[src/rtl/param_shift_register.sv]
// Parameterised shift/rotate/load register with a multi-step IDLE/RUN/DONE sequencer.
// Optional parity output is enabled by defining PSR_PARITY_EN.
module param_shift_register #(
  parameter int WIDTH = 8,
  parameter int CNT_W = 3
) (
  input  logic             clk,
  input  logic             rst_n,
  input  logic             ena,
  input  logic [2:0]       mode,
  input  logic             sin_left,
  input  logic             sin_right,
  input  logic [WIDTH-1:0] pin,
  input  logic             start,
  input  logic [CNT_W-1:0] count,
  output logic [WIDTH-1:0] q,
  output logic             sout_right,
  output logic             sout_left,
  output logic             busy,
`ifdef PSR_PARITY_EN
  output logic             parity,
`endif
  output logic             done
);

  typedef enum logic [1:0] {
    IDLE = 2'd0,
    RUN  = 2'd1,
    DONE = 2'd2
  } state_t;

  localparam logic [2:0] MODE_HOLD = 3'b000;
  localparam logic [2:0] MODE_SHR  = 3'b001;
  localparam logic [2:0] MODE_SHL  = 3'b010;
  localparam logic [2:0] MODE_LOAD = 3'b011;
  localparam logic [2:0] MODE_ROR  = 3'b100;
  localparam logic [2:0] MODE_ROL  = 3'b101;
  localparam logic [2:0] MODE_ASR  = 3'b110;

  state_t           state_q, state_d;
  logic [WIDTH-1:0] q_q, q_d;
  logic [CNT_W-1:0] rem_q, rem_d;
  logic [2:0]       op_q, op_d;

  logic [2:0]       op_sel;
  logic [WIDTH-1:0] shr_v, shl_v, ror_v, rol_v, asr_v;
  logic [WIDTH-1:0] step_v;

  function automatic logic is_multi(input logic [2:0] m);
    return (m == MODE_SHR) || (m == MODE_SHL) || (m == MODE_ROR) ||
           (m == MODE_ROL) || (m == MODE_ASR);
  endfunction

  // Per-bit candidate networks; the end bits pick up serial inputs or wrap-around.
  genvar gi;
  generate
    for (gi = 0; gi < WIDTH; gi++) begin : g_bit
      if (gi == WIDTH - 1) begin : g_msb
        assign shr_v[gi] = sin_left;
        assign ror_v[gi] = q_q[0];
        assign asr_v[gi] = q_q[WIDTH-1];
      end else begin : g_mid_hi
        assign shr_v[gi] = q_q[gi+1];
        assign ror_v[gi] = q_q[gi+1];
        assign asr_v[gi] = q_q[gi+1];
      end
      if (gi == 0) begin : g_lsb
        assign shl_v[gi] = sin_right;
        assign rol_v[gi] = q_q[WIDTH-1];
      end else begin : g_mid_lo
        assign shl_v[gi] = q_q[gi-1];
        assign rol_v[gi] = q_q[gi-1];
      end
    end
  endgenerate

  // While running, the latched op drives the datapath instead of the live mode input.
  assign op_sel = (state_q == RUN) ? op_q : mode;

  always_comb begin
    step_v = q_q;
    case (op_sel)
      MODE_SHR:  step_v = shr_v;
      MODE_SHL:  step_v = shl_v;
      MODE_LOAD: step_v = pin;
      MODE_ROR:  step_v = ror_v;
      MODE_ROL:  step_v = rol_v;
      MODE_ASR:  step_v = asr_v;
      default:   step_v = q_q;
    endcase
  end

  always_comb begin
    state_d = state_q;
    q_d     = q_q;
    rem_d   = rem_q;
    op_d    = op_q;
    if (ena) begin
      case (state_q)
        IDLE: begin
          if (start && is_multi(mode)) begin
            if (count != '0) begin
              op_d    = mode;
              rem_d   = count;
              state_d = RUN;
            end else begin
              state_d = DONE;
            end
          end else begin
            q_d = step_v;
          end
        end
        RUN: begin
          q_d   = step_v;
          rem_d = rem_q - CNT_W'(1);
          if (rem_q == CNT_W'(1)) begin
            state_d = DONE;
          end
        end
        DONE: begin
          state_d = IDLE;
        end
        default: begin
          state_d = IDLE;
        end
      endcase
    end
  end

  always_ff @(posedge clk or negedge rst_n) begin
    if (!rst_n) begin
      state_q <= IDLE;
      q_q     <= '0;
      rem_q   <= '0;
      op_q    <= MODE_HOLD;
    end else begin
      state_q <= state_d;
      q_q     <= q_d;
      rem_q   <= rem_d;
      op_q    <= op_d;
    end
  end

  assign q          = q_q;
  assign sout_right = q_q[0];
  assign sout_left  = q_q[WIDTH-1];
  assign busy       = (state_q != IDLE);
  assign done       = (state_q == DONE);
`ifdef PSR_PARITY_EN
  assign parity     = ^q_q;
`endif

endmodule

[config.mk]
export PLATFORM = asap7
export DESIGN_NAME = param_shift_register
export DESIGN_NICKNAME = d
export VERILOG_FILES = /design/src/rtl/param_shift_register.sv
export SDC_FILE = /design/constraint.sdc
export NUM_CORES = 1
export LEC_CHECK = 0
export ABC_AREA = 1
export CELL_PAD_IN_SITES_DETAIL_PLACEMENT = 0
export CELL_PAD_IN_SITES_GLOBAL_PLACEMENT = 1
export CORE_ASPECT_RATIO = 0.9
export CORE_MARGIN = 1
export CORE_UTILIZATION = 45
export CORNER = BC
export CTS_BUF_LIST = BUFx4_ASAP7_75t_R
export DETAILED_ROUTE_END_ITERATION = 12
export DONT_BUFFER_PORTS = 1
export PLACE_DENSITY_LB_ADDON = 0.05
export RECOVER_POWER = 100
export SLEW_MARGIN = 20
export SYNTH_ARGS = -nofsm -noshare
export SYNTH_HDL_FRONTEND = slang
export SYNTH_SLANG_ARGS = --single-unit
[constraint.sdc]
# times in ps, capacitances in fF
create_clock -name clk -period 220 [get_ports clk]
set_clock_uncertainty 10 [all_clocks]
set_input_delay 33 -clock clk [delete_from_list [all_inputs] [get_ports clk]]
set_output_delay 33 -clock clk [all_outputs]
set_load 1 [all_outputs]
-- After elaboration in Yosys (flattened, before gate mapping)
Index checks and enable logic that the tools add are counted.
- input port bits: 20
- flip-flop bits (word level): 16
- output and inout port bits: 12
- word-level logic and storage cells: 47
- equality and inequality tests: 18
- add/subtract/negate cells: 1
- reduce and logical (&&, ||, !) cells: 13
- muxes and demuxes: 11
- operator list (kind ; count):
    8-bit case mux with 6 select lines ; 1
    3-bit == test, second input constant ; 6
    8-bit case mux with 2 select lines ; 1
    3-bit by 1-bit == test with 1-bit output, second input constant ; 3
    3-bit by 2-bit == test with 1-bit output, second input constant ; 3
    3-bit 2-to-1 mux ; 3
    8-bit 2-to-1 mux ; 1
    4-bit AND reduction ; 2
    2-bit 2-to-1 mux ; 3
    2-bit inequality test, second input constant ; 3
    3-bit case mux with 2 select lines ; 1
    3-bit AND reduction ; 2
    1-bit logical OR ; 4
    2-bit case mux with 2 select lines ; 1
    2-bit nonzero test ; 2
    3-bit nonzero test ; 1
    3-bit by 1-bit subtractor with 3-bit output, second input constant ; 1
    2-bit by 1-bit == test with 1-bit output, second input constant ; 1
    2-bit == test, second input constant ; 1
    2-bit logical NOT ; 1
    2-bit by 1-bit inequality test with 1-bit output, second input constant ; 1
    1-bit logical AND ; 1

-- Depth between registers and ports, before layout
Gate-level depths: netlist of run 1.
- depth after elaboration: 8
- depth in mapped cells: 11
- mapped depth without buffers: 9

-- Worst setup path before layout of run 1
No wires, ideal clock.
- kind: reg-to-reg
- start point: reg state_q[0]
- end point: reg q_q[2], in the netlist q[2]
- stages on the path, launching flop included: 12
- arrival: 182.6 ps
- path slack: 12.3 ps
- period minus slack after synthesis: 207.7 ps
- setup time: 15.0 ps
- buffers on the path: 2
- path through: DFFASRHQNx1 -> BUFx12f -> INVx11 -> NAND2x2 -> NAND2x2 -> NAND2x2 -> OAI21x1 -> INVx2 -> OAI21x1 -> BUFx6f -> AND2x4 -> AOI21x1
- cells in the longest elaborated chain, start to end: 6
- RTL lines (element ; line ; RTL):
    from (decl) ; 40 ; state_t state_q, state_d;
    from (signal assigned) ; 137 ; state_q <= state_d;
    2-bit by 1-bit == test with 1-bit output ; 78, 99 ;
    3-bit 2-to-1 mux ; 78 ; assign op_sel = (state_q == RUN) ? op_q : mode;
    3-bit == test (tied with other cells) ; 82 ; case (op_sel)
    8-bit case mux with 6 select lines ; 82 ;
    8-bit 2-to-1 mux ; 101 ; if (start && is_multi(mode)) begin
    8-bit case mux with 2 select lines ; 99 ; case (state_q)
    to (signal assigned) ; 138 ; q_q <= q_d;
    to (decl) ; 41 ; logic [WIDTH-1:0] q_q, q_d;
Parallel ways exist; a longest one is shown, timed or not. The select of a mux whose other input is x is not followed.
A chain may end at the register's enable or synchronous reset.

-- Worst setup path in the final report of run 1
- start point: reg state_q[0]
- end point: reg q_q[3], in the netlist q[3]
The elaborated chain is that of the path after synthesis.

==> results of run 1 <==
worst max-delay path by stage:
stage | from | end | cells past startpoint
CTS | state_q[0] | q[4] | 11
finish | state_q[0] | q[3] | 10
detailed placement | state_q[0] | q[4] | 11
global placement | state_q[0] | q[7] | 9
floorplan | state_q[0] | q[2] | 11
global route | state_q[0] | q[3] | 10
final cells by class:
cell class / count / area (sq um)
Sequential cell: 16 / 6.065
Clock buffer: 3 / 0.3062
Tie cell: 16 / 0.6998
Tap cell: 48 / 1.400
Multi-Input combinational cell: 120 / 13.33
Fill cell: 271 / 21.07
Clock inverter: 1 / 0.05832
Inverter: 23 / 1.239
Timing Repair Buffer: 30 / 2.726
worst max-delay path: stages (launching register included):
cell	delay, ps
DFFASRHQNx1	47
BUFx6f	19
INVx11	8
NAND3x1	13
NAND2x2	16
OAI21x1	19
INVx2	7
OAI21x1	14
BUFx6f	20
NOR3x1	12
AOI21x1	10
power breakdown:
part           switching (uW)  internal (uW)
Clock                    40.4           34.3
Combinational             420            315
Sequential               52.1            185
Total                     513            534
timing repair:
action | 4_1_cts | 5_1_grt
endpoints found under the setup margin | 0 | 9
hold endpoints to repair | 26 | 0
setup buffers | 0 | 7
hold buffers | 14 | 0
resized for setup | 0 | 6
layer usage:
metal | global-route usage (%) | wire length (um)
M7 | 0 | 0
M6 | 0 | 0
M5 | 2.830 | 21
M4 | 2.301 | 30
M3 | 10.81 | 182
M2 | 15.77 | 179
cells by family after synthesis:
group,Yosys count
AOI/OAI and AO/OA,41
DFF,16
other,1
xor gates and xnor gates,2
and+or+nand+nor,77
buffers and inverters,30
registers in the layout (all words and copies together) (netlist names):
signal and flops:
op_q 3, q 8, rem_q 3, state_q 2
metrics by stage:
| step | TNS (ps) | hold WS (ps) | power, uW | utilization (%) |
|---|---|---|---|---|
| after global routing | -2.540 | 0.7216 | 1089 | 55.07 |
| after global placement | 0 | 6.444 | 903.1 | 50.03 |
| after floorplan | 0 | 6.097 | 860.1 | - |
| after CTS | 0 | 0.1405 | 995.9 | 52.99 |
| after detailed placement | 0 | 6.363 | 910.4 | 50.03 |
| final | 0 | 0.4977 | 1047 | 55.07 |
Yosys cell counts, types with 2 or more instances:
cell	n
NAND3x1	6
AOI21x1	18
AND2x4	3
NOR2x1	17
OA21x2	2
BUFx2	2
AND3x1	11
AO21x1	9
NAND2x1	17
BUFx12f	2
NAND2x2	7
INVx1	20
DFFASRHQNx1	16
NOR3x1	7
AND2x2	8
OAI21x1	10
BUFx3	2
==> results.cfg, run 1 <==
[timing]
slew_headroom_pct = 79.78
hold_viol = 0
fin_crit_ps = 215.4
final.period_utilization_pct = 97.89
rsz0062_at_grt = true
fmax_mhz = 4643
slew_violations = 0
finalSetupViolCount = 0
setup_ws_ps = 4.645
tightest_slew_ps = 64.71

[synthesis]
synth-xor-area-share_pct = 1.488
synthSimpleGateAreaFrac_pct = 38.63
yosys_warnings = 1
synth-main-ff-cell = DFFASRHQNx1
synthAdderAreaFrac_pct = 0
ys_types = 27
synth_compound_area_share_pct = 21.18
ys_seq_area_share_pct = 28.15
synth_comb_area_leader = simple AND/OR/NAND/NOR gates
synth_top_area_share_pct = 28.15
avgSynthCellArea_sq_um = 0.1290
syn_inst = 167
ys_seq_elements = 16
synth_area_leaders = DFFASRHQNx1 (28%), AOI21x1 (9.7%), NAND2x1 (6.9%)
synth_area_sq_um = 21.55
yosys.area.top_type = DFFASRHQNx1
synth_async_sr_flop_share_pct = 100.0

[routing]
ant_nets = 0
via_per_inst = 5.981
drc = 0
drtIter0Drc = 38
vias = 1537
first_pass_iters = 4
totalWireLength_um = 413
wl_per_cell_um = 1.607

[clocking]
cts_buffer_depth = 2
clockRootBuffer = BUFx4
cts_buffers = 3
clkLatencyLatePin_ps = 38
htree_levels = 1
cts_tree = built
cts.sinks = 16
clkTransAtPathRegs_ps = 16

[run_status]
status = finished, final reports clean

[worst_setup_path]
start_kind = register
r2r_start = state_q[0]
r2r_end = q[3]
cp.arrival_ps = 231
endpoint_kind = register
required_ps = 235
worstSetupPathType = reg -> reg
crit_fanout = 7
regToRegSetupSlack_ps = 5
reg2reg_depth = 10

[flow_run]
drv_cap = 0

[final_layout]
nNetsFinal = 230
area_delta_synth_final_pct = 19.83
diodes = 0
layout_commonest_cell = INVx1
design_area_sq_um = 25.82
final_cell_mix = INVx1 (20), AOI21x1 (18)
instances_no_fill = 257
drive_gt1_share_pct = 29.67

[die]
die_h_um = 8.565
fp.coreArea_sq_um = 46.89
top_level_ports = 32
die_width_um = 9.294
start_util_pct = 45.96
dieArea_sq_um = 79.60
rows = 24

[power_and_ir_drop]
vdd_ir_drop_max_v = 0.006407
power.leakage_uw = 0.01411
p_per_area_nw_per_um2 = 40550

[place]
dp.cells = 230
gp_congestion = 0.4955
io_buffers = 0
place_ws_ps = 4.848
dp_hpwl_um = 311.7
post_dp_cell_area_sq_um = 23.46

[global_routing]
grt_overflow = 0
grt_max_degree = 17
grtUsageTotal_pct = 6.435
grt_pass1_vias = 1391
grt_pass1_wl_um = 661

[hold_path]
holdCritPathClass = in -> async
(Power assumes the default switching activity.)
==> run 2: changes to the inputs <==
--- a/config.mk
+++ b/config.mk
@@ -12,11 +12,10 @@
 export CORE_MARGIN = 1
 export CORE_UTILIZATION = 45
 export CORNER = BC
-export CTS_BUF_LIST = BUFx4_ASAP7_75t_R
 export DETAILED_ROUTE_END_ITERATION = 12
 export DONT_BUFFER_PORTS = 1
 export PLACE_DENSITY_LB_ADDON = 0.05
-export RECOVER_POWER = 100
+export RECOVER_POWER = 50
 export SLEW_MARGIN = 20
 export SYNTH_ARGS = -nofsm -noshare
 export SYNTH_HDL_FRONTEND = slang
==> results.cfg, run 2 (synthesis gave the netlist of run 1 again) <==
[routing]
ant_nets = 0
totalWireLength_um = 413
drc = 0
vias = 1511
routed.top_layer = M5
via_per_inst = 6.068
wl_m4_um = 29
drtIter0Drc = 33
first_pass_iters = 4
wl_per_cell_um = 1.659
wl_m3_um = 189
m2_length_um = 172

[final_layout]
diodes = 0
multi_input_area_sq_um = 13.21
drive_gt1_share_pct = 25.87
design_area_sq_um = 25.14
largest_reg_flops = 8
seqCellArea_sq_um = 6.065
nNetsFinal = 222
area_delta_synth_final_pct = 16.65
instances_no_fill = 249
final_cell_mix = INVx1 (20), AOI21x1 (18), NAND2x1 (17), NOR2x1 (17)
layout_commonest_cell = INVx1
nFillCells = 272

[place]
dp.cells = 230
gp_congestion = 0.4955
dp_hpwl_um = 311.7
io_buffers = 0
post_dp_cell_area_sq_um = 23.46
place_ws_ps = 4.848

[die]
die_width_um = 9.294
top_level_ports = 32
start_util_pct = 45.96
fp.coreArea_sq_um = 46.89
die_h_um = 8.565
rows = 24
dieArea_sq_um = 79.60

[timing]
final.period_utilization_pct = 97.99
fin_crit_ps = 215.6
finalSetupViolCount = 0
hold_slack_ps = 1.092
slew_violations = 0
fmax_mhz = 4639
tightest_slew_ps = 64.61
setup_ws_ps = 4.419
hold_viol = 0
slew_headroom_pct = 79.81

[power_and_ir_drop]
total_power_uw = 1036
vdd_ir_drop_max_v = 0.006237
p_per_area_nw_per_um2 = 41200
power.leakage_uw = 0.01367

[clocking]
clkTransAtPathRegs_ps = 24
cts_tree = built
cts_buffers = 3
cts.sinks = 16
cts_buffer_depth = 2
clkLatencyLatePin_ps = 34
clockRootBuffer = BUFx2
htree_levels = 1

[global_routing]
grt_pass1_vias = 1369
grtUsageTotal_pct = 6.498
grt_overflow = 0
grt_max_degree = 17
grt_pass1_wl_um = 662

[worst_setup_path]
cp-endpoint = q[3]
crit_fanout = 9
r2r_start = state_q[1]
endpoint_kind = register
reg2reg_depth = 10
cp.arrival_ps = 227
r2r_end = q[3]
crit_start = state_q[1]
regToRegSetupSlack_ps = 4
start_kind = register
worstSetupPathType = reg -> reg
required_ps = 232

[run_status]
status = finished, final reports clean

[hold_path]
holdCritPathClass = in -> reg

[flow_run]
drv_cap = 0
## run 2: cell types whose count changed in the layout (fill, tap and decap cells not counted), sizes merged
cell,change
BUF,-7
INV,-1
## run 2: worst max-delay path: stages, from the launching register on
cell,delay [ps]
DFFASRHQNx1,45
BUFx6f,20
INVx6,10
OAI21x1,14
NAND2x2,15
OAI21x1,18
INVx2,7
OAI21x1,15
BUFx6f,20
NOR3x1,13
AOI21x1,10
## run 2: worst min path at each step
stage          startpoint  endpoint  slack [ps]  cells after the start
6_report         count[0]  rem_q[0]           1                      2
5_1_grt           mode[0]   op_q[0]         0.2                      2
4_1_cts            pin[7]      q[7]         0.2                      3
3_5_place_dp        rst_n      q[0]           6                      0
3_3_place_gp        rst_n      q[0]           6                      0
2_1_floorplan       rst_n   op_q[0]           6                      0
## run 2: timing repair
action,4_1_cts,5_1_grt
setup buffers,0,8
endpoints found under the hold margin,19,1
hold buffers,5,1
setup endpoints to repair,0,8
resized for setup,0,3
## run 2: power by group
group	internal (uW)	total (uW)	switching, uW
Combinational	308	721	413
Sequential	184	235	51.1
Clock	38.9	79.2	40.3
## run 2: area by class of cell
cell class	count	share of cell area, %
multi-input combinational	120	52.55
tie	16	2.784
inverter	23	4.930
tap	48	5.568
timing repair buffer	22	8.469
clock buffer	4	1.566
sequential	16	24.13
## run 2: stage by stage
| stage | util [%] | setup TNS [ps] |
|---|---|---|
| after floorplan | - | 0 |
| after global placement | 50.03 | 0 |
| after detailed placement | 50.03 | 0 |
| after CTS | 51.65 | 0 |
| after global routing | 53.61 | -0.1438 |
| final | 53.61 | 0 |
## run 2: per-layer routing
layer | vias up | global-route usage, %
M7 | - | 0
M6 | 0 | 0
M5 | 0 | 3.092
M4 | 21 | 2.249
M3 | 62 | 10.70
M2 | 840 | 16.05
M1 | 588 | -
==> run 3: changes to the inputs <==
--- a/config.mk
+++ b/config.mk
@@ -14,6 +14,7 @@
 export CORNER = BC
 export DETAILED_ROUTE_END_ITERATION = 12
 export DONT_BUFFER_PORTS = 1
+export GPL_TIMING_DRIVEN = 0
 export PLACE_DENSITY_LB_ADDON = 0.05
 export RECOVER_POWER = 50
 export SLEW_MARGIN = 20
==> results.cfg, run 3 (synthesis gave the netlist of run 1 again) <==
[run_status]
status = finished with violations
violations = negative setup slack

[routing]
totalWireLength_um = 401
drc = 0
vias = 1476
ant_nets = 0
first_pass_iters = 3
wl_m3_um = 171
via_per_inst = 5.928
wl_m4_um = 33
wl_per_cell_um = 1.610
m2_length_um = 171
routed.top_layer = M5
drtIter0Drc = 13

[clocking]
cts_buffer_depth = 2
cts_buffers = 3
cts.sinks = 16
cts_tree = built
clkTransAtPathRegs_ps = 23
clockRootBuffer = BUFx2
htree_levels = 1
clkLatencyLatePin_ps = 34

[die]
dieArea_sq_um = 79.60
die_h_um = 8.565
die_width_um = 9.294
fp.coreArea_sq_um = 46.89
top_level_ports = 32
rows = 24
start_util_pct = 45.96

[global_routing]
grt_pass1_wl_um = 651
grt_overflow = 0
grt_max_degree = 17
grt_pass1_vias = 1444
grtUsageTotal_pct = 6.384

[timing]
finalSetupViolCount = 1
final.period_utilization_pct = 100.0
fmax_mhz = 4544
hold_viol = 0
rsz0062_at_grt = true
slew_violations = 0
tightest_slew_ps = 64.55
final.setup.tns_ps = -0.09369
fin_crit_ps = 220.1
setup_ws_ps = -0.09369
hold_slack_ps = 1.576
slew_headroom_pct = 79.83

[worst_setup_path]
required_ps = 231
worst_path_max_delay_cell = DFFASRHQNx1
start_kind = register
regToRegSetupSlack_ps = -0.09
crit_buf_inv = 4
crit_fanout = 8
crit_path_frequent_cell = OAI21x1
cp_top_family = buffers and inverters
slowest_delay_ps = 45
endpoint_kind = register
worstSetupPathType = reg -> reg
path_cells = BUFx12 > INVx11 > NAND3x1 > NAND2x2 > OAI21x1 > INVx2 > OAI21x1 > BUFx3 > NOR3x1 > AOI21x1
cp.arrival_ps = 231

[place]
dp_hpwl_um = 313.4
io_buffers = 0
gp_congestion = 0.5024

[power_and_ir_drop]
power.leakage_uw = 0.01389
vdd_ir_drop_max_v = 0.005698
power.share.clock_pct = 7.6
p_comb_share_pct = 69.6
internal_power_uw = 528.0
p_per_area_nw_per_um2 = 40840
seqPwrFrac_pct = 22.8
p_switching_uw = 502.0
swShare_pct = 48.74

[hold_path]
holdCritPathClass = in -> reg

[final_layout]
drive_gt1_share_pct = 26.37
final_util_pct = 53.79
largest_reg_flops = 8
diodes = 0
layout_commonest_cell = INVx1
seqCellArea_sq_um = 6.065
nFillCells = 276
area_delta_synth_final_pct = 17.05
nNetsFinal = 222
multi_input_area_sq_um = 13.27
final_cell_mix = INVx1 (20), AOI21x1 (18), NOR2x1 (17)

[flow_run]
drv_cap = 0
-- run 3: changes by cell type in the layout (fill, tap and decap cells not counted) --
cell / before / now
BUFx6f: 5 / 1
BUFx12: 0 / 2
BUFx2: 9 / 11
NAND2x1: 17 / 16
NAND2x2: 7 / 8
-- run 3: layer usage --
metal  up-vias  track usage [%]
M1         588                -
M2         793            14.82
M3          73            11.09
M4          22            2.301
M5           0            3.249
M6           0                0
M7           -                0
-- run 3: final timing paths --
check                           startpoint        to  cells after the start
worst max-delay path            state_q[0]      q[2]                     10
worst min register to register        q[7]      q[7]                      2
min in group asynchronous            rst_n      q[1]                      2
max in group asynchronous            rst_n      q[2]                      2
worst min-delay path              count[0]  rem_q[0]                      2
worst max register to register  state_q[0]      q[2]                     10
-- run 3: worst reg2reg max path, stage by stage, from the launching register on --
cell and delay [ps]:
DFFASRHQNx1 45, BUFx12 23, INVx11 9, NAND3x1 13
NAND2x2 16, OAI21x1 19, INVx2 7, OAI21x1 17
BUFx3 24, NOR3x1 13, AOI21x1 10
-- run 3: power groups by stage --
stage	registers, uW	logic (uW)	clock network [uW]
after floorplan	236	624	0
after global placement	241	666	0
after detailed placement	242	674	0
after CTS	236	715	79.2
after global routing	239	749	82.2
final	235	717	78.0
-- run 3: area by class of cell --
cell class | count | area share, %
buffer | 7 | 3.699
clock buffer | 4 | 1.561
inverter | 23 | 4.913
multi-input combinational | 120 | 52.60
sequential | 16 | 24.05
tap | 48 | 5.549
tie | 16 | 2.775
timing repair buffer | 15 | 4.855
-- run 3: timing repair --
action / in CTS / in global routing
setup endpoints to repair: 7 / 9
pin swaps: 3 / 3
setup buffers: 7 / 1
hold buffers: 5 / 1
endpoints found under the hold margin: 19 / 1
resized for setup: 2 / 2
cloned: 1 / 0
-- run 3: metrics by stage --
step / instances / power, uW / area, sq um / worst slack [ps]
2_1_floorplan: 182 / 860.1 / 22.21 / 12.34
3_3_place_gp: 230 / 907.1 / 23.61 / -1.311
3_5_place_dp: 230 / 915.9 / 23.61 / -2.695
4_1_cts: 247 / 1030 / 25.03 / 0.7143
5_1_grt: 249 / 1071 / 25.22 / -7.610
6_report: 249 / 1030 / 25.22 / -0.09369
